Note: the PDK is modified. The flow below ran on ASAP7 with modified .lib files, in which the cells' delays, pin capacitances and power were randomly rescaled. The results are therefore not those of the original ASAP7. The other PDK files (.lef, .gds, wire RC) are unchanged.

`src/rtl/alu_interface.sv`:
```
// UART-to-ALU frame sequencer: collects operand A, operand B and opcode bytes,
// drives the ALU, then hands the result byte to the UART transmitter.
module alu_interface #(
    parameter int unsigned NB_DATA     = 8,
    parameter int unsigned NB_OPERADOR = 6,
    parameter int unsigned N_TIMEOUT   = 50000
) (
    input  logic                   i_clk,
    input  logic                   i_rst_n,
    input  logic [NB_DATA-1:0]     i_rx_data,
    input  logic                   i_rx_done,
    input  logic [NB_DATA-1:0]     i_alu_result,
    input  logic                   i_alu_done,
    input  logic                   i_tx_done,
    output logic [NB_DATA-1:0]     o_dato_a,
    output logic [NB_DATA-1:0]     o_dato_b,
    output logic [NB_OPERADOR-1:0] o_operador,
    output logic                   o_alu_valid,
    output logic [NB_DATA-1:0]     o_tx_data,
    output logic                   o_tx_start,
    output logic                   o_error
);

    localparam int unsigned NB_CNT = (N_TIMEOUT > 2) ? $clog2(N_TIMEOUT) : 1;
    localparam logic [NB_CNT-1:0] CNT_MAX = NB_CNT'(N_TIMEOUT - 1);

    typedef enum logic [2:0] {
        StWaitA,
        StWaitB,
        StWaitOp,
        StExec,
        StSend,
        StWaitTx
    } state_t;

    state_t                 state_q, state_d;
    logic [NB_CNT-1:0]      cnt_q, cnt_d;
    logic [NB_DATA-1:0]     dato_a_q, dato_a_d;
    logic [NB_DATA-1:0]     dato_b_q, dato_b_d;
    logic [NB_OPERADOR-1:0] operador_q, operador_d;
    logic                   alu_valid_q, alu_valid_d;
    logic [NB_DATA-1:0]     tx_data_q, tx_data_d;
    logic                   tx_start_q, tx_start_d;
    logic                   error_q, error_d;

    always_ff @(posedge i_clk or negedge i_rst_n) begin
        if (!i_rst_n) begin
            state_q     <= StWaitA;
            cnt_q       <= '0;
            dato_a_q    <= '0;
            dato_b_q    <= '0;
            operador_q  <= '0;
            alu_valid_q <= 1'b0;
            tx_data_q   <= '0;
            tx_start_q  <= 1'b0;
            error_q     <= 1'b0;
        end else begin
            state_q     <= state_d;
            cnt_q       <= cnt_d;
            dato_a_q    <= dato_a_d;
            dato_b_q    <= dato_b_d;
            operador_q  <= operador_d;
            alu_valid_q <= alu_valid_d;
            tx_data_q   <= tx_data_d;
            tx_start_q  <= tx_start_d;
            error_q     <= error_d;
        end
    end

    always_comb begin
        state_d     = state_q;
        cnt_d       = cnt_q;
        dato_a_d    = dato_a_q;
        dato_b_d    = dato_b_q;
        operador_d  = operador_q;
        alu_valid_d = alu_valid_q;
        tx_data_d   = tx_data_q;
        tx_start_d  = 1'b0;
        error_d     = 1'b0;

        case (state_q)
            StWaitA: begin
                if (i_rx_done) begin
                    dato_a_d = i_rx_data;
                    cnt_d    = '0;
                    state_d  = StWaitB;
                end
            end
            StWaitB: begin
                // A byte landing on the timeout cycle wins over the timeout.
                if (i_rx_done) begin
                    dato_b_d = i_rx_data;
                    cnt_d    = '0;
                    state_d  = StWaitOp;
                end else if (cnt_q == CNT_MAX) begin
                    cnt_d   = '0;
                    error_d = 1'b1;
                    state_d = StWaitA;
                end else begin
                    cnt_d = cnt_q + NB_CNT'(1);
                end
            end
            StWaitOp: begin
                if (i_rx_done) begin
                    operador_d  = i_rx_data[NB_OPERADOR-1:0];
                    alu_valid_d = 1'b1;
                    cnt_d       = '0;
                    state_d     = StExec;
                end else if (cnt_q == CNT_MAX) begin
                    cnt_d   = '0;
                    error_d = 1'b1;
                    state_d = StWaitA;
                end else begin
                    cnt_d = cnt_q + NB_CNT'(1);
                end
            end
            StExec: begin
                alu_valid_d = 1'b1;
                if (i_alu_done) begin
                    tx_data_d   = i_alu_result;
                    alu_valid_d = 1'b0;
                    tx_start_d  = 1'b1;
                    state_d     = StSend;
                end
            end
            StSend: begin
                state_d = StWaitTx;
            end
            StWaitTx: begin
                if (i_tx_done) begin
                    state_d = StWaitA;
                end
            end
            default: begin
                state_d = StWaitA;
            end
        endcase
    end

    assign o_dato_a    = dato_a_q;
    assign o_dato_b    = dato_b_q;
    assign o_operador  = operador_q;
    assign o_alu_valid = alu_valid_q;
    assign o_tx_data   = tx_data_q;
    assign o_tx_start  = tx_start_q;
    assign o_error     = error_q;

endmodule

```
`config.mk`:
```
export PLATFORM = asap7
export DESIGN_NAME = alu_interface
export DESIGN_NICKNAME = d
export VERILOG_FILES = /design/src/rtl/alu_interface.sv
export SDC_FILE = /design/constraint.sdc
export NUM_CORES = 1
export LEC_CHECK = 0
export BC_NLDM_LIB_FILES = /design/modified/asap7sc7p5t_AO_RVT_FF_nldm_211120.lib /design/modified/asap7sc7p5t_INVBUF_RVT_FF_nldm_220122.lib /design/modified/asap7sc7p5t_OA_RVT_FF_nldm_211120.lib /design/modified/asap7sc7p5t_SIMPLE_RVT_FF_nldm_211120.lib /design/modified/asap7sc7p5t_SEQ_RVT_FF_nldm_220123.lib
export BUFFER_PORTS_ARGS = -buffer_cell BUFx4_ASAP7_75t_R
export CAP_MARGIN = 20
export CORE_UTILIZATION = 35
export CORNER = BC
export CTS_CLUSTER_SIZE = 30
export DETAILED_ROUTE_END_ITERATION = 10
export REMOVE_ABC_BUFFERS = 1
export SYNTH_ARGS = -nofsm -noshare
export SYNTH_HDL_FRONTEND = slang
export SYNTH_SLANG_ARGS = --single-unit
```
`constraint.sdc`:
```
# times in ps, capacitances in fF
create_clock -name i_clk -period 153 [get_ports i_clk]
set_input_delay 7.65 -clock i_clk [delete_from_list [all_inputs] [get_ports i_clk]]
set_output_delay 7.65 -clock i_clk [all_outputs]
set_load 1 [all_outputs]
```
`asap7_excerpts/config.mk`:
```
# From asap7/config.mk (excerpt)
# The design's config.mk overrides what is set with ?=.
export DONT_USE_CELLS          = *x1p*_ASAP7* *xp*_ASAP7*
export DONT_USE_CELLS          += SDF* ICG*
export IO_PLACER_H             ?= M4
export IO_PLACER_V             ?= M5
export PLACE_DENSITY ?= 0.60
export MIN_ROUTING_LAYER       ?= M2
export MIN_CLK_ROUTING_LAYER   ?= M4
export MAX_ROUTING_LAYER       ?= M7
```
`asap7_excerpts/tech.lef`:
```
# From asap7/lef/asap7_tech_1x_201209.lef (excerpt)
LAYER M1
  TYPE ROUTING ;
  DIRECTION VERTICAL ;
  PITCH 0.036 ;
  WIDTH 0.018 ;
END M1
LAYER M2
  TYPE ROUTING ;
  DIRECTION HORIZONTAL ;
  WIDTH 0.018 ;
  PITCH 0.045 0.036 ;
END M2
LAYER M3
  TYPE ROUTING ;
  DIRECTION VERTICAL ;
  PITCH 0.036 ;
  WIDTH 0.018 ;
END M3
LAYER M4
  TYPE ROUTING ;
  DIRECTION HORIZONTAL ;
  PITCH 0.048 ;
  WIDTH 0.024 ;
END M4
LAYER M5
  TYPE ROUTING ;
  DIRECTION VERTICAL ;
  PITCH 0.048 ;
  WIDTH 0.024 ;
END M5
LAYER M6
  TYPE ROUTING ;
  DIRECTION HORIZONTAL ;
  PITCH 0.064 ;
  WIDTH 0.032 ;
END M6
LAYER M7
  TYPE ROUTING ;
  DIRECTION VERTICAL ;
  PITCH 0.064 ;
  WIDTH 0.032 ;
  TYPE ROUTING ;
  DIRECTION VERTICAL ;
END M7
# From asap7/lef/asap7sc7p5t_28_R_1x_220121a.lef (excerpt)
SITE asap7sc7p5t
  CLASS CORE ;
  SIZE 0.054 BY 0.270 ;
END asap7sc7p5t
```
`asap7_excerpts/setRC.tcl`:
```
# From asap7/setRC.tcl (excerpt)
# Resistance in kohm and capacitance in fF, per um of wire. Final timing uses extracted values instead.
set_layer_rc -layer M2 -resistance 4.62311E-02 -capacitance 1.84542E-01
set_layer_rc -layer M3 -resistance 3.63251E-02 -capacitance 1.53955E-01
set_layer_rc -layer M4 -resistance 2.03083E-02 -capacitance 1.89434E-01
set_layer_rc -layer M5 -resistance 1.93005E-02 -capacitance 1.71593E-01
set_layer_rc -layer M6 -resistance 1.18619E-02 -capacitance 1.76146E-01
set_layer_rc -layer M7 -resistance 1.25311E-02 -capacitance 1.47030E-01
set_wire_rc -signal -resistance 3.23151E-02 -capacitance 1.73323E-01
set_wire_rc -clock -resistance 5.13971E-02 -capacitance 1.44549E-01
```
`asap7_excerpts/modified/cells.lib`:
```
/* Modified .lib (not the original ASAP7 values) */
/* Excerpt of the modified library that the flow read. It holds, for a selection of cell families,
   the type with the most total area after synthesis (run 1). Some cells of the worst setup path
   after synthesis (run 1) are included. Some of that path's arcs have their delay table, with only
   the index points near the path's slews and loads. Where several tables fit an arc's edges, the
   slowest sets its delay; tables that set no delay on this path are left out. Further tables are
   examples, with their first few index points only. All files have the units and conditions of the
   first. Other cells, attributes and tables are omitted. */
/* /design/modified/asap7sc7p5t_AO_RVT_FF_nldm_211120.lib (modified) */
library (asap7sc7p5t_AO_RVT_FF_nldm_211120) {
  delay_model : table_lookup;
  capacitive_load_unit (1,ff);
  leakage_power_unit : "1pW";
  time_unit : "1ps";
  voltage_unit : "1V";
  nom_voltage : 0.77;
  lu_table_template (delay_template_7x7_x1) {
    variable_1 : input_net_transition;
    variable_2 : total_output_net_capacitance;
  }
  power_lut_template (power_template_7x7_x1) {
    variable_1 : input_transition_time;
    variable_2 : total_output_net_capacitance;
  }
  cell (AO21x1_ASAP7_75t_R) {
    area : 0.08748;
    leakage_power () {
      value : 58.2307;
    }
    pin (Y) {
      direction : output;
      function : "(A1 * A2) + (B)";
      timing () {
        related_pin : "A1";
        timing_sense : positive_unate;
        timing_type : combinational;
        cell_rise (delay_template_7x7_x1) {
          index_1 ("5, 10");
          index_2 ("0.72, 1.44, 2.88");
          values ( \
            "12.3055, 14.5756, 18.6417", \
            "13.1817, 15.4555, 19.5162" \
          );
        }
      }
      internal_power () {
        related_pin : "B";
        when : "(!A1 * !A2)";
        rise_power (power_template_7x7_x1) {
          index_1 ("5, 10, 20");
          index_2 ("0.72, 1.44");
          values ( \
            "0.138265, 0.14477", \
            "0.131626, 0.136978", \
            "0.127739, 0.132591" \
          );
        }
      }
    }
    pin (A1) {
      direction : input;
      capacitance : 0.465006;
      rise_capacitance : 0.465006;
      fall_capacitance : 0.458698;
    }
    pin (A2) {
      direction : input;
      capacitance : 0.47563;
      rise_capacitance : 0.47563;
      fall_capacitance : 0.475501;
    }
    pin (B) {
      direction : input;
      capacitance : 0.475847;
      rise_capacitance : 0.470113;
      fall_capacitance : 0.475847;
    }
  }
}
/* /design/modified/asap7sc7p5t_INVBUF_RVT_FF_nldm_220122.lib (modified) */
library (asap7sc7p5t_INVBUF_RVT_FF_nldm_211120) {
  lu_table_template (delay_template_7x7_x1) {
    variable_1 : input_net_transition;
    variable_2 : total_output_net_capacitance;
  }
  cell (BUFx2_ASAP7_75t_R) {
    area : 0.0729;
    leakage_power () {
      value : 106.114;
    }
    pin (Y) {
      direction : output;
      function : "A";
      timing () {
        related_pin : "A";
        timing_sense : positive_unate;
        timing_type : combinational;
        cell_rise (delay_template_7x7_x1) {
          index_1 ("5, 10, 20");
          index_2 ("1.44, 2.88");
          values ( \
            "8.21312, 9.69331", \
            "9.2, 10.6764", \
            "10.9489, 12.4161" \
          );
        }
      }
    }
    pin (A) {
      direction : input;
      capacitance : 0.473174;
      rise_capacitance : 0.473174;
      fall_capacitance : 0.472899;
    }
  }
  cell (INVx1_ASAP7_75t_R) {
    area : 0.04374;
    leakage_power () {
      value : 25.4406;
    }
    pin (Y) {
      direction : output;
      function : "!A";
      timing () {
        related_pin : "A";
        timing_sense : negative_unate;
        timing_type : combinational;
        cell_rise (delay_template_7x7_x1) {
          index_1 ("5, 10");
          index_2 ("0.72, 1.44");
          values ( \
            "4.58177, 6.32393", \
            "5.88563, 7.80744" \
          );
        }
      }
    }
    pin (A) {
      direction : input;
      capacitance : 0.512787;
      rise_capacitance : 0.512759;
      fall_capacitance : 0.512787;
    }
  }
}
/* /design/modified/asap7sc7p5t_OA_RVT_FF_nldm_211120.lib (modified) */
library (asap7sc7p5t_OA_RVT_FF_nldm_211120) {
  lu_table_template (delay_template_7x7_x1) {
    variable_1 : input_net_transition;
    variable_2 : total_output_net_capacitance;
  }
  cell (OA211x2_ASAP7_75t_R) {
    area : 0.11664;
    pin (Y) {
      direction : output;
      function : "(A1 * B * C) + (A2 * B * C)";
      timing () {
        related_pin : "C";
        timing_sense : positive_unate;
        timing_type : combinational;
        when : "(A1 * !A2 * B)";
        cell_rise (delay_template_7x7_x1) {
          index_1 ("5, 10");
          index_2 ("1.44, 2.88, 5.76");
          values ( \
            "18.9725, 21.681, 26.1725", \
            "19.7073, 22.4153, 26.9067" \
          );
        }
      }
    }
    pin (A1) {
      direction : input;
      capacitance : 0.416698;
      rise_capacitance : 0.413212;
      fall_capacitance : 0.416698;
    }
    pin (A2) {
      direction : input;
      capacitance : 0.439223;
      rise_capacitance : 0.438952;
      fall_capacitance : 0.439223;
    }
    pin (B) {
      direction : input;
      capacitance : 0.336503;
      rise_capacitance : 0.336503;
      fall_capacitance : 0.331324;
    }
    pin (C) {
      direction : input;
      capacitance : 0.344391;
      rise_capacitance : 0.344391;
      fall_capacitance : 0.338139;
    }
  }
  cell (OA21x2_ASAP7_75t_R) {
    area : 0.10206;
    leakage_power () {
      value : 139.704;
    }
    pin (Y) {
      direction : output;
      function : "(A1 * B) + (A2 * B)";
    }
    pin (A1) {
      direction : input;
      capacitance : 0.476135;
      rise_capacitance : 0.469792;
      fall_capacitance : 0.476135;
    }
    pin (A2) {
      direction : input;
      capacitance : 0.499337;
      rise_capacitance : 0.499337;
      fall_capacitance : 0.499284;
    }
    pin (B) {
      direction : input;
      capacitance : 0.489967;
      rise_capacitance : 0.489967;
      fall_capacitance : 0.484524;
    }
  }
}
/* /design/modified/asap7sc7p5t_SIMPLE_RVT_FF_nldm_211120.lib (modified) */
library (asap7sc7p5t_SIMPLE_RVT_FF_nldm_250407) {
  lu_table_template (delay_template_7x7) {
    variable_1 : input_net_transition;
    variable_2 : total_output_net_capacitance;
  }
  power_lut_template (power_template_7x7) {
    variable_1 : input_transition_time;
    variable_2 : total_output_net_capacitance;
  }
  cell (AND2x2_ASAP7_75t_R) {
    area : 0.08748;
    cell_leakage_power : 113.323;
    leakage_power () {
      value : 113.323;
    }
    pin (Y) {
      direction : output;
      function : "(A * B)";
      timing () {
        related_pin : "A";
        timing_sense : positive_unate;
        timing_type : combinational;
        cell_rise (delay_template_7x7) {
          index_1 ("5, 10, 20");
          index_2 ("1.44, 2.88, 5.76");
          values ( \
            "13.487, 15.7964, 19.7801", \
            "14.3872, 16.6944, 20.6729", \
            "15.9938, 18.3132, 22.3035" \
          );
        }
      }
    }
    pin (A) {
      direction : input;
      capacitance : 0.446766;
      rise_capacitance : 0.446766;
      fall_capacitance : 0.437846;
    }
    pin (B) {
      direction : input;
      capacitance : 0.455839;
      rise_capacitance : 0.45515;
      fall_capacitance : 0.455839;
    }
  }
  cell (NAND2x1_ASAP7_75t_R) {
    area : 0.08748;
    cell_leakage_power : 78.1344;
    leakage_power () {
      value : 78.1344;
    }
    pin (Y) {
      direction : output;
      function : "(!A) + (!B)";
      timing () {
        related_pin : "B";
        timing_sense : negative_unate;
        timing_type : combinational;
        cell_rise (delay_template_7x7) {
          index_1 ("10, 20");
          index_2 ("0.72, 1.44");
          values ( \
            "4.8384, 6.14816", \
            "6.22864, 7.9608" \
          );
        }
      }
    }
    pin (A) {
      direction : input;
      capacitance : 0.971082;
      rise_capacitance : 0.971082;
      fall_capacitance : 0.940779;
    }
    pin (B) {
      direction : input;
      capacitance : 0.972495;
      rise_capacitance : 0.971046;
      fall_capacitance : 0.972495;
    }
  }
  cell (NOR2x1_ASAP7_75t_R) {
    area : 0.08748;
    cell_leakage_power : 54.13;
    leakage_power () {
      value : 54.13;
    }
    pin (Y) {
      direction : output;
      function : "(!A * !B)";
      timing () {
        related_pin : "A";
        timing_sense : negative_unate;
        timing_type : combinational;
        cell_rise (delay_template_7x7) {
          index_1 ("5, 10, 20");
          index_2 ("0.72, 1.44, 2.88");
          values ( \
            "4.46188, 5.70414, 8.13384", \
            "5.26333, 6.54524, 8.9871", \
            "6.29585, 7.82425, 10.5375" \
          );
        }
      }
      internal_power () {
        related_pin : "B";
        rise_power (power_template_7x7) {
          index_1 ("5, 10");
          index_2 ("0.72, 1.44, 2.88");
          values ( \
            "0.664366, 0.679719, 0.692068", \
            "0.647295, 0.660028, 0.676808" \
          );
        }
      }
    }
    pin (A) {
      direction : input;
      capacitance : 1.08944;
      rise_capacitance : 1.05275;
      fall_capacitance : 1.08944;
    }
    pin (B) {
      direction : input;
      capacitance : 1.10419;
      rise_capacitance : 1.10419;
      fall_capacitance : 1.10223;
    }
  }
  cell (OR4x1_ASAP7_75t_R) {
    area : 0.10206;
    cell_leakage_power : 68.973;
    leakage_power () {
      value : 68.973;
    }
    pin (Y) {
      direction : output;
      function : "(A) + (B) + (C) + (D)";
    }
    pin (A) {
      direction : input;
      capacitance : 0.545252;
      rise_capacitance : 0.545252;
      fall_capacitance : 0.543965;
    }
    pin (B) {
      direction : input;
      capacitance : 0.509325;
      rise_capacitance : 0.49978;
      fall_capacitance : 0.509325;
    }
    pin (C) {
      direction : input;
      capacitance : 0.508237;
      rise_capacitance : 0.497723;
      fall_capacitance : 0.508237;
    }
    pin (D) {
      direction : input;
      capacitance : 0.523268;
      rise_capacitance : 0.511836;
      fall_capacitance : 0.523268;
    }
  }
  cell (OR5x1_ASAP7_75t_R) {
    area : 0.11664;
    pin (Y) {
      direction : output;
      function : "(A) + (B) + (C) + (D) + (E)";
      timing () {
        related_pin : "C";
        timing_sense : positive_unate;
        timing_type : combinational;
        cell_fall (delay_template_7x7) {
          index_1 ("10, 20");
          index_2 ("1.44, 2.88");
          values ( \
            "32.842, 37.8391", \
            "34.5801, 39.5749" \
          );
        }
      }
    }
    pin (A) {
      direction : input;
      capacitance : 0.470892;
      rise_capacitance : 0.470892;
      fall_capacitance : 0.469312;
    }
    pin (B) {
      direction : input;
      capacitance : 0.433657;
      rise_capacitance : 0.4242;
      fall_capacitance : 0.433657;
    }
    pin (C) {
      direction : input;
      capacitance : 0.431993;
      rise_capacitance : 0.422077;
      fall_capacitance : 0.431993;
    }
    pin (D) {
      direction : input;
      capacitance : 0.43233;
      rise_capacitance : 0.421644;
      fall_capacitance : 0.43233;
    }
    pin (E) {
      direction : input;
      capacitance : 0.466169;
      rise_capacitance : 0.454802;
      fall_capacitance : 0.466169;
    }
  }
  cell (TIEHIx1_ASAP7_75t_R) {
    area : 0.04374;
    cell_leakage_power : 0.570798;
    leakage_power () {
      value : 0.570798;
    }
    pin (H) {
      direction : output;
      function : "1";
    }
  }
  cell (XOR2x2_ASAP7_75t_R) {
    area : 0.16038;
    cell_leakage_power : 162.452;
    leakage_power () {
      value : 162.452;
    }
    pin (Y) {
      direction : output;
      function : "(A * !B) + (!A * B)";
      timing () {
        related_pin : "A";
        timing_sense : non_unate;
        timing_type : combinational;
        cell_rise (delay_template_7x7) {
          index_1 ("5, 10");
          index_2 ("1.44, 2.88");
          values ( \
            "15.2561, 16.9635", \
            "16.2252, 17.9353" \
          );
        }
      }
    }
    pin (A) {
      direction : input;
      capacitance : 0.965951;
      rise_capacitance : 0.891157;
      fall_capacitance : 0.965951;
    }
    pin (B) {
      direction : input;
      capacitance : 1.04929;
      rise_capacitance : 1.04929;
      fall_capacitance : 1.04294;
    }
  }
}
/* /design/modified/asap7sc7p5t_SEQ_RVT_FF_nldm_220123.lib (modified) */
library (asap7sc7p5t_SEQ_RVT_FF_nldm_220123) {
  lu_table_template (delay_template_7x7) {
    variable_1 : input_net_transition;
    variable_2 : total_output_net_capacitance;
  }
  power_lut_template (passive_power_template_7x1) {
    variable_1 : input_transition_time;
  }
  cell (DFFASRHQNx1_ASAP7_75t_R) {
    area : 0.37908;
    leakage_power () {
      value : 219.272;
    }
    pin (QN) {
      direction : output;
      function : "IQN";
      timing () {
        related_pin : "CLK";
        timing_sense : non_unate;
        timing_type : rising_edge;
        cell_fall (delay_template_7x7) {
          index_1 ("5, 10, 20");
          index_2 ("1.44, 2.88");
          values ( \
            "25.4776, 29.4567", \
            "26.4461, 30.4255", \
            "28.2076, 32.1924" \
          );
        }
      }
    }
    pin (CLK) {
      direction : input;
      capacitance : 0.432711;
      rise_capacitance : 0.432711;
      fall_capacitance : 0.432544;
      internal_power () {
        when : "(!D * !RESETN * !SETN * !QN)";
        rise_power (passive_power_template_7x1) {
          index_1 ("5, 10, 20");
          values ( \
            "0.58203, 0.573608, 0.565451" \
          );
        }
      }
    }
    pin (D) {
      direction : input;
      capacitance : 0.536149;
      rise_capacitance : 0.536149;
      fall_capacitance : 0.533639;
    }
    pin (RESETN) {
      direction : input;
      capacitance : 0.690502;
      rise_capacitance : 0.690502;
      fall_capacitance : 0.688261;
    }
    pin (SETN) {
      direction : input;
      capacitance : 1.00144;
      rise_capacitance : 0.999415;
      fall_capacitance : 1.00144;
    }
    ff (IQN,IQNN) {
      clear : "!SETN";
      clocked_on : "CLK";
      next_state : "!D";
      preset : "!RESETN";
    }
  }
}
```
The following results are with the modified .lib, not the original.
; Cells and area after synthesis (run 1), for the excerpt's cell types
[synth_cells_by_type]
columns = lib_cell, count, area_um2
row1 = DFFASRHQNx1, 52, 19.712
row2 = AO21x1, 35, 3.062
row3 = NOR2x1, 28, 2.449
row4 = INVx1, 55, 2.406
row5 = BUFx2, 24, 1.750
row6 = AND2x2, 16, 1.400
row7 = OA21x2, 11, 1.123
row8 = OR4x1, 7, 0.714
row9 = XOR2x2, 3, 0.481
row10 = OA211x2, 4, 0.467
row11 = OR5x1, 4, 0.467
row12 = NAND2x1, 5, 0.437
row13 = TIEHIx1, 1, 0.044
row14 = types not in the excerpt (15), 42, 4.622
row15 = all cells, 287, 39.133

; Cell delays on the worst setup path before layout (run 1)
; OpenSTA, ideal clock, no wires.
[synth_path_start]
kind = reg-to-reg
launch_clock_arrival_ps = 0.0
[synth_path_arcs]
columns = lib_cell, arc, edge_in_out, input_transition_ps, load_fF, cell_delay_ps
row1 = DFFASRHQNx1, CLK -> QN, rise -> fall, 0.0, 2.49, 27.4
row2 = OR5x1, C -> Y, fall -> fall, 15.6, 2.08, 36.0
row3 = OR4x1, D -> Y, fall -> fall, 18.0, 0.57, 26.1
row4 = BUFx3, A -> Y, fall -> fall, 8.9, 5.52, 11.2
row5 = OR5x1, E -> Y, fall -> fall, 7.9, 1.30, 33.5
row6 = NAND2x1, B -> Y, fall -> rise, 14.1, 0.34, 4.6
row7 = OA211x2, C -> Y, rise -> rise, 6.2, 0.47, 17.3
row8 = BUFx2, A -> Y, rise -> rise, 6.9, 0.54, 7.7
[synth_path_end]
arrival_time_ps = 163.9
required_time_ps = 143.9
path_slack_ps = -19.9

The following results are with the modified .lib, not the original.
==> flow_metrics.py, run 1 <==
metrics = {
    "grt": {
        "first_global_vias": 2691,
        "grt_pass1_wl_um": 1250,
        "grt_max_degree": 52,
        "grt_overflow": 0,
        "grt.total_usage": 0.0580,
    },
    "synthesis": {
        "ys_seq_elements": 52,
        "synthCells": 287,
        "synth_top_cell_by_area": "DFFASRHQNx1",
        "yosysSeqAreaShare": 0.504,
        "yosysMostFrequentCell": "INVx1",
        "async_flop_share": 1.00,
        "syn_avg_cell_area_um2": 0.136,
        "synthTopCellsByArea": "DFFASRHQNx1 (50%), AO21x1 (7.8%), NOR2x1 (6.3%), INVx1 (6.1%), BUFx2 (4.5%)",
        "synth_top_area_frac": 0.504,
        "syn_area_um2": 39.1,
        "synth-warning-count": 1,
        "synth_top_flop_cell": "DFFASRHQNx1",
        "synthTopCellsByCount": "INVx1 (55), DFFASRHQNx1 (52), AO21x1 (35)",
        "yosys.cell_types.count": 28,
    },
    "cells_and_area": {
        "regArea_um2": 19.7,
        "multi_input_area_um2": 14.8,
        "diodes": 0,
        "nets": 438,
        "fin_area_um2": 51.9,
        "layout-area-overhead-vs-synth_pct": 32.7,
        "layout-drive-gt1-share": 0.361,
        "fillers": 587,
    },
    "power_and_ir_drop": {
        "vdd_ir_drop_max_uv": 21500,
        "power.density_nw_per_um2": 54800,
        "p_leak_nw": 30.5,
    },
    "placement": {
        "port_buffers": 53,
        "post_dp_cell_area_um2": 48.7,
        "hpwl_um": 521,
        "gp_congestion": 0.501,
    },
    "setup_path": {
        "reg2reg_slack_ps": -10,
        "slowest_delay_ps": 33,
        "cp-startpoint": "cnt_q[3]",
        "r2r-end": "cnt_q[15]",
        "crit_required_ps": 169,
        "path_buf_inv": 1,
        "crit_family": "simple AND/OR/NAND/NOR gates",
        "crit_path_top_delay_cell": "OR5x1",
        "crit_arrival_ps": 179,
        "setup.worst_path.end": "cnt_q[15]",
        "r2r-start": "cnt_q[3]",
        "crit_cells": 6,
        "worstPathCellList": "OR5x1, OR4x1, BUFx3, OR4x2, XOR2x2, OA21x2",
        "crit_path_max_fanout": 7,
        "end_kind": "flop",
        "critPathKind": "reg2reg",
        "reg2reg_depth": 6,
        "start_kind": "flop",
    },
    "timing": {
        "slew_headroom": 0.783,
        "fin_hold_ws_ps": -0.702,
        "drv_slew": 0,
        "tightest_slew_ps": 69.5,
        "fin_crit_ps": 163,
        "max_freq_mhz": 6130,
        "setup_viol": 7,
        "skew_ps": 2.33,
        "rsz0062_at_grt": "true",
        "fin_ws_ps": -10.0,
        "period_share": 1.07,
        "hold_violations": 2,
    },
    "clocking": {
        "clkTransAtPathRegs_ps": 20,
        "htree_levels": 2,
        "numCtsBuffers": 5,
        "clk_latency_ps": 25,
        "ctsRootBufferMaster": "BUFx2",
        "cts_tree": "built",
        "cts_max_path_buffers": 2,
        "clkSinkCount": 52,
    },
    "floorplan": {
        "rows": 38,
        "ios": 54,
        "dieArea_um2": 158,
        "core_um2": 108,
        "start_util": 0.362,
        "die_w_um": 12.6,
        "die_h_um": 12.6,
    },
    "drt": {
        "vias": 2814,
        "via_per_inst": 5.70,
        "detail_route.wl_per_cell_um": 1.47,
        "drt-initial-drc-count": 86,
        "route.detailed.drc": 0,
        "drtAntennaViolNets": 0,
        "dr.pass1.iters": 4,
        "drt-total-wl_um": 726,
    },
    "run_status": {
        "status": "finished, violations left",
        "violations": "hold timing, setup timing",
    },
    "job": {
        "maxCapViolCount": 0,
    },
    "worst_hold_path": {
        "hold_path.class": "in2async",
    },
}
-- worst register-to-register path, delay by kind of cell (launching register included) --
kind / cells / stage delay, ps
flops: 1 / 28
buf+inv: 1 / 11
compound gates: 1 / 14
xor+xnor: 1 / 15
simple gates: 3 / 87
-- metal layers --
metal	global-route usage	wire, µm	vias to the layer above	share of wire
M3	0.115	355	134	0.49
M5	0.0176	22	0	0.030
M4	0.0163	52	23	0.072
M7	0	0	-	0
M2	0.135	295	1528	0.41
M6	0	0	0	0
M1	-	-	1129	-
-- final cells by class --
| cell class | count | area share |
|---|---|---|
| tap | 76 | 0.0427 |
| clock buffer | 8 | 0.0191 |
| tie | 52 | 0.0438 |
| timing repair buffer | 100 | 0.183 |
| multi-input combinational | 151 | 0.286 |
| sequential | 52 | 0.379 |
| inverter | 55 | 0.0463 |
-- state kept, by name, indices dropped and copies added, names as in the netlist --
signal,flops
o_dato_a,8
o_error,1
o_operador,6
cnt_q,16
o_tx_data,8
o_tx_start,1
o_alu_valid,1
o_dato_b,8
state_q,3
-- power by group --
group	internal (mW)	switching, mW
logic	0.792	0.451
clock network	0.168	0.143
registers	1.20	0.0917
total	2.16	0.685
-- worst min path at each step --
stage | start | to | slack [ps] | cells past startpoint
finish | i_rst_n | cnt_q[10] | -0.7 | 2
CTS | i_rst_n | cnt_q[10] | 0.7 | 2
detailed placement | i_rst_n | cnt_q[12] | 20 | 1
global placement | i_rst_n | cnt_q[12] | 20 | 1
floorplan | i_rst_n | cnt_q[0] | -3 | 0
global route | i_rst_n | cnt_q[10] | 0.4 | 2
-- stage by stage --
step	TNS, ps	instances	worst slack, ps	utilization	power, mW
global route	-68.6	494	-13.3	0.481	2.95
global placement	-42.3	461	-10.9	0.451	2.54
detailed placement	-52.5	461	-12.1	0.451	2.54
floorplan	-138	310	-24.7	-	2.09
CTS	-42.0	488	-10.2	0.474	2.86
finish	-41.1	494	-10.0	0.481	2.85
-- cell families (layout without fill, tap and decap cells) --
family / after synthesis / in the layout / share of synthesized area
buffers and inverters: 83 / 163 / 0.119
XOR/XNOR: 3 / 3 / 0.0123
AO/OA/AOI/OAI: 62 / 62 / 0.159
AND/OR/NAND/NOR: 86 / 86 / 0.205
flip-flops: 52 / 52 / 0.504
other: 1 / 52 / 0.00112
-- placed cells by master (no fill, tap or decap) --
cell type    count
AND4x1           5
BUFx4           53
OA211x2          4
OR4x1            7
OR3x1            5
AO21x1          35
AO22x1           1
OR4x2            4
AO221x1          5
AND3x1           8
OAI21x1          2
BUFx24           1
DFFASRHQNx1     52
AND2x2          15
OR2x2            2
TIEHIx1         52
AO32x1           3
OR3x4            1
BUFx4f           1
AND2x4           1
BUFx6f           4
XOR2x2           3
NOR2x2           1
INVx1           55
BUFx2           23
OA22x2           1
OR5x1            4
BUFx3           26
OA21x2          11
NOR2x1          27
NAND2x1          5
AND5x1           1
-- timing repair --
action | in CTS | in global routing
endpoints found under the setup margin | 10 | 11
hold buffers | 17 | 0
setup buffers | 2 | 6
resized for setup | 2 | 4
endpoints found under the hold margin | 80 | 0
pin swaps | 9 | 8
cloned | 0 | 0
Note: power is estimated with default switching activity, not from simulation.
==> inputs of run 2 (changes only) <==
--- a/config.mk
+++ b/config.mk
@@ -12,6 +12,7 @@
 export CORNER = BC
 export CTS_CLUSTER_SIZE = 30
 export DETAILED_ROUTE_END_ITERATION = 10
+export GPL_TIMING_DRIVEN = 0
 export REMOVE_ABC_BUFFERS = 1
 export SYNTH_ARGS = -nofsm -noshare
 export SYNTH_HDL_FRONTEND = slang
==> constraint.sdc (replaced) <==
# times in ps, capacitances in fF
create_clock -name i_clk -period 200 [get_ports i_clk]
set_input_delay 10 -clock i_clk [delete_from_list [all_inputs] [get_ports i_clk]]
set_output_delay 10 -clock i_clk [all_outputs]
set_load 1 [all_outputs]
The following results are with the modified .lib, not the original.
==> flow_metrics.py, run 2 (synthesized netlist as in run 1, its figures left out) <==
metrics = {
    "setup_path": {
        "end_kind": "flop",
        "path_buf_inv": 0,
        "reg2reg_depth": 5,
        "reg2reg_slack_ps": 9,
        "crit_arrival_ps": 208,
        "crit_path_top_delay_cell": "OR4x1",
        "crit_cells": 5,
        "start_kind": "flop",
        "crit_path_max_fanout": 10,
        "r2r-end": "cnt_q[12]",
        "worstPathCellList": "OR5x1, OR4x1, OR4x2, XOR2x2, OA21x2",
        "slowest_delay_ps": 44,
        "crit_family": "simple AND/OR/NAND/NOR gates",
        "crit_required_ps": 217,
        "r2r-start": "cnt_q[2]",
        "critPathKind": "reg2reg",
    },
    "clocking": {
        "cts_setup_buffers": 0,
        "cts_tree": "built",
        "clkTransAtPathRegs_ps": 20,
        "hold_buffers": 15,
        "cts_resized": 0,
        "cts_max_path_buffers": 2,
        "numCtsBuffers": 5,
        "clk_latency_ps": 25,
        "htree_levels": 2,
        "clkSinkCount": 52,
        "ctsRootBufferMaster": "BUFx2",
    },
    "timing": {
        "hold_violations": 0,
        "drv_slew": 0,
        "setup_tns_ps": 0,
        "tightest_slew_ps": 85.3,
        "fin_ws_ps": 8.55,
        "rsz0062_at_grt": "false",
        "setup_viol": 0,
        "fin_crit_ps": 191,
        "max_freq_mhz": 5220,
        "slew_headroom": 0.733,
        "period_share": 0.957,
        "skew_ps": 3.20,
    },
    "floorplan": {
        "die_h_um": 12.6,
        "ios": 54,
        "start_util": 0.362,
        "die_w_um": 12.6,
        "rows": 38,
        "dieArea_um2": 158,
        "core_um2": 108,
    },
    "cells_and_area": {
        "layout_common_cells": "INVx1 (55), BUFx4 (53), DFFASRHQNx1 (52), TIEHIx1 (52), AO21x1 (35)",
        "fin_cells": 463,
        "top_register": "cnt_q",
        "nets": 407,
        "final_common_cell": "INVx1",
        "layout-drive-gt1-share": 0.307,
        "largest_reg_flops": 16,
        "utilization": 0.449,
        "layout-area-overhead-vs-synth_pct": 24.0,
        "diodes": 0,
    },
    "drt": {
        "detail_route.wl_per_cell_um": 1.50,
        "route.detailed.drc": 0,
        "m4_length_um": 44,
        "vias": 2719,
        "drt-m2-wl_um": 297,
        "via_per_inst": 5.87,
        "drtAntennaViolNets": 0,
        "dr.pass1.iters": 3,
        "drt-total-wl_um": 694,
        "routed-wl-m3_um": 326,
        "drt-initial-drc-count": 68,
    },
    "grt": {
        "grt_pass1_wl_um": 1170,
        "grt.total_usage": 0.0536,
        "grt_overflow": 0,
        "grt_max_degree": 53,
        "first_global_vias": 2533,
    },
    "placement": {
        "port_buffers": 53,
        "dp_slack_ps": 12.3,
        "dp_cells": 439,
        "gp_congestion": 0.504,
        "hpwl_um": 486,
    },
    "power_and_ir_drop": {
        "vdd_ir_drop_max_uv": 16700,
        "power.density_nw_per_um2": 42100,
        "p_leak_nw": 24.0,
    },
    "job": {
        "maxCapViolCount": 0,
    },
    "run_status": {
        "status": "finished, final reports clean",
    },
    "worst_hold_path": {
        "hold_path.class": "in2async",
    },
}
==> run 2: worst max path at each step <==
stage / start / end / slack [ps]
2_1_floorplan: cnt_q[2] / cnt_q[12] / 22
3_3_place_gp: cnt_q[2] / cnt_q[12] / 13
3_5_place_dp: cnt_q[2] / cnt_q[12] / 12
4_1_cts: cnt_q[2] / cnt_q[12] / 10
5_1_grt: cnt_q[0] / cnt_q[12] / 4
6_report: cnt_q[2] / cnt_q[12] / 9
==> run 2: area by class of cell <==
| class | count | area (µm²) |
|---|---|---|
| fill | 563 | 59.5 |
| sequential | 52 | 19.7 |
| multi-input combinational | 151 | 14.7 |
| timing repair buffer | 69 | 6.58 |
| inverter | 55 | 2.41 |
| tie | 52 | 2.27 |
| tap | 76 | 2.22 |
| clock buffer | 6 | 0.437 |
| clock inverter | 2 | 0.160 |
==> run 2: routing by layer <==
metal	part of all wire	track usage
M4	0.063	0.0153
M3	0.47	0.104
M5	0.037	0.0188
M7	0	0
M2	0.43	0.125
M6	0	0
==> run 2: worst reg2reg max path, stage by stage, from the launching register on <==
cell	delay, ps
DFFASRHQNx1	33
OR5x1	39
OR4x1	45
OR4x2	37
XOR2x2	16
OA21x2	14
==> run 2: report_power, final <==
part	leakage [nW]	switching (mW)	internal, mW
Sequential	6.57	0.0982	0.920
Combinational	17.1	0.308	0.554
Clock	0.407	0.110	0.0518
Total	24.0	0.516	1.53
==> run 2: per-stage QoR <==
step / area (µm²) / hold WS [ps] / power, mW
floorplan: 39.1 / -0.649 / 1.60
global placement: 46.7 / 22.7 / 1.89
detailed placement: 46.7 / 22.8 / 1.90
CTS: 48.4 / 0.00155 / 2.06
global route: 48.5 / 0.0249 / 2.11
finish: 48.5 / 0.460 / 2.04
==> inputs of run 3 (changes only) <==
--- a/config.mk
+++ b/config.mk
@@ -6,7 +6,7 @@
 export NUM_CORES = 1
 export LEC_CHECK = 0
 export BC_NLDM_LIB_FILES = /design/modified/asap7sc7p5t_AO_RVT_FF_nldm_211120.lib /design/modified/asap7sc7p5t_INVBUF_RVT_FF_nldm_220122.lib /design/modified/asap7sc7p5t_OA_RVT_FF_nldm_211120.lib /design/modified/asap7sc7p5t_SIMPLE_RVT_FF_nldm_211120.lib /design/modified/asap7sc7p5t_SEQ_RVT_FF_nldm_220123.lib
-export BUFFER_PORTS_ARGS = -buffer_cell BUFx4_ASAP7_75t_R
+export BUFFER_PORTS_ARGS = -buffer_cell BUFx2_ASAP7_75t_R
 export CAP_MARGIN = 20
 export CORE_UTILIZATION = 35
 export CORNER = BC
The following results are with the modified .lib, not the original.
==> flow_metrics.py, run 3 (synthesized netlist as in run 1, its figures left out) <==
metrics = {
    "run_status": {
        "status": "finished, final reports clean",
    },
    "grt": {
        "grt_overflow": 0,
        "first_global_vias": 2576,
        "grt_max_degree": 53,
        "grt_pass1_wl_um": 1150,
        "grt.total_usage": 0.0532,
    },
    "timing": {
        "setup_viol": 0,
        "drv_slew": 0,
        "slew_headroom": 0.684,
        "skew_ps": 3.07,
        "tightest_slew_ps": 101,
        "hold_violations": 0,
        "fin_ws_ps": 10.6,
        "fin_hold_ws_ps": 2.13,
        "fin_crit_ps": 189,
        "setup_tns_ps": 0,
        "rsz0062_at_grt": "false",
        "max_freq_mhz": 5280,
        "period_share": 0.947,
    },
    "drt": {
        "drtAntennaViolNets": 0,
        "via_per_inst": 5.73,
        "m4_length_um": 47,
        "vias": 2647,
        "routed-wl-m3_um": 308,
        "dr.pass1.iters": 3,
        "drt-initial-drc-count": 60,
        "detail_route.wl_per_cell_um": 1.47,
        "drt-total-wl_um": 678,
        "route.detailed.drc": 0,
        "drt-m2-wl_um": 298,
    },
    "cells_and_area": {
        "fin_area_um2": 47.3,
        "fin_cells": 462,
        "layout-drive-gt1-share": 0.306,
        "top_register": "cnt_q",
        "utilization": 0.438,
        "layout-area-overhead-vs-synth_pct": 20.8,
        "fillers": 573,
        "largest_reg_flops": 16,
        "nets": 406,
        "final_common_cell": "BUFx2",
        "layout_common_cells": "BUFx2 (74), INVx1 (55), DFFASRHQNx1 (52), TIEHIx1 (52), AO21x1 (35)",
        "diodes": 0,
    },
    "setup_path": {
        "critPathKind": "reg2reg",
        "crit_arrival_ps": 206,
        "start_kind": "flop",
        "crit_required_ps": 217,
        "crit_path_max_fanout": 10,
        "end_kind": "flop",
    },
    "power_and_ir_drop": {
        "p_sw_frac": 0.253,
        "total_power_mw": 2.03,
        "comb_power_share": 0.380,
        "power.density_nw_per_um2": 42900,
        "pwr-share-clk": 0.118,
        "power_frac_seq": 0.502,
        "p_leak_nw": 22.6,
        "vdd_ir_drop_max_uv": 15600,
        "switching_power_mw": 0.514,
        "internal-power_mw": 1.51,
    },
    "placement": {
        "port_buffers": 53,
        "gp_congestion": 0.503,
        "post_dp_cell_area_um2": 45.2,
        "dp_cells": 439,
        "dp_slack_ps": 13.0,
        "hpwl_um": 473,
    },
    "clocking": {
        "cts_tree": "built",
        "htree_levels": 2,
        "clkSinkCount": 52,
        "cts_max_path_buffers": 2,
        "ctsRootBufferMaster": "BUFx2",
        "clkTransAtPathRegs_ps": 20,
        "clk_latency_ps": 26,
        "numCtsBuffers": 5,
    },
    "floorplan": {
        "rows": 38,
        "core_um2": 108,
        "die_h_um": 12.6,
        "start_util": 0.362,
        "ios": 54,
        "dieArea_um2": 158,
        "die_w_um": 12.6,
    },
    "job": {
        "maxCapViolCount": 0,
    },
    "worst_hold_path": {
        "hold_path.class": "in2async",
    },
}
[run 3: worst paths after layout]
| kind | start | cells after the start | endpoint | slack, ps |
|---|---|---|---|---|
| min in group i_clk | i_alu_result[6] | 3 | o_tx_data[6] | 3 |
| max | cnt_q[1] | 5 | cnt_q[12] | 11 |
| max reg2reg | cnt_q[1] | 5 | cnt_q[12] | 11 |
| min reg2reg | state_q[2] | 1 | state_q[2] | 34 |
| min | i_rst_n | 1 | cnt_q[12] | 2 |
| max in group asynchronous | i_rst_n | 1 | o_dato_a[1] | 177 |
[run 3: metal layers]
layer	GRT usage	vias to the layer above	part of all wire
M4	0.0163	28	0.069
M3	0.0982	110	0.45
M6	0	0	0
M7	0	-	0
M1	-	1065	-
M2	0.128	1444	0.44
M5	0.0198	0	0.037
[run 3: critical path: stages, from the launching register on]
cell         delay (ps)
DFFASRHQNx1          33
OR5x1                36
OR4x1                44
OR4x2                36
XOR2x2               16
OA21x2               14
[run 3: layout make-up]
type	count	area, µm²	area share
sequential	52	19.7	0.417
tie	52	2.27	0.0481
clock buffer	8	0.991	0.0210
tap	76	2.22	0.0469
multi-input combinational	151	14.7	0.311
timing repair buffer	68	4.96	0.105
inverter	55	2.41	0.0509
[run 3: timing repair]
action / 4_1_cts / 5_1_grt
hold buffers: 15 / 0
gates resized for setup: 0 / 0
hold endpoints to repair: 28 / 0
setup buffers: 0 / 0
[run 3: power by group through the flow]
stage	sequential (mW)	clock (mW)	combinational (mW)
2_1_floorplan	1.02	0	0.572
3_3_place_gp	1.03	0	0.767
3_5_place_dp	1.04	0	0.768
4_1_cts	1.02	0.246	0.778
5_1_grt	1.03	0.255	0.815
6_report	1.02	0.239	0.770
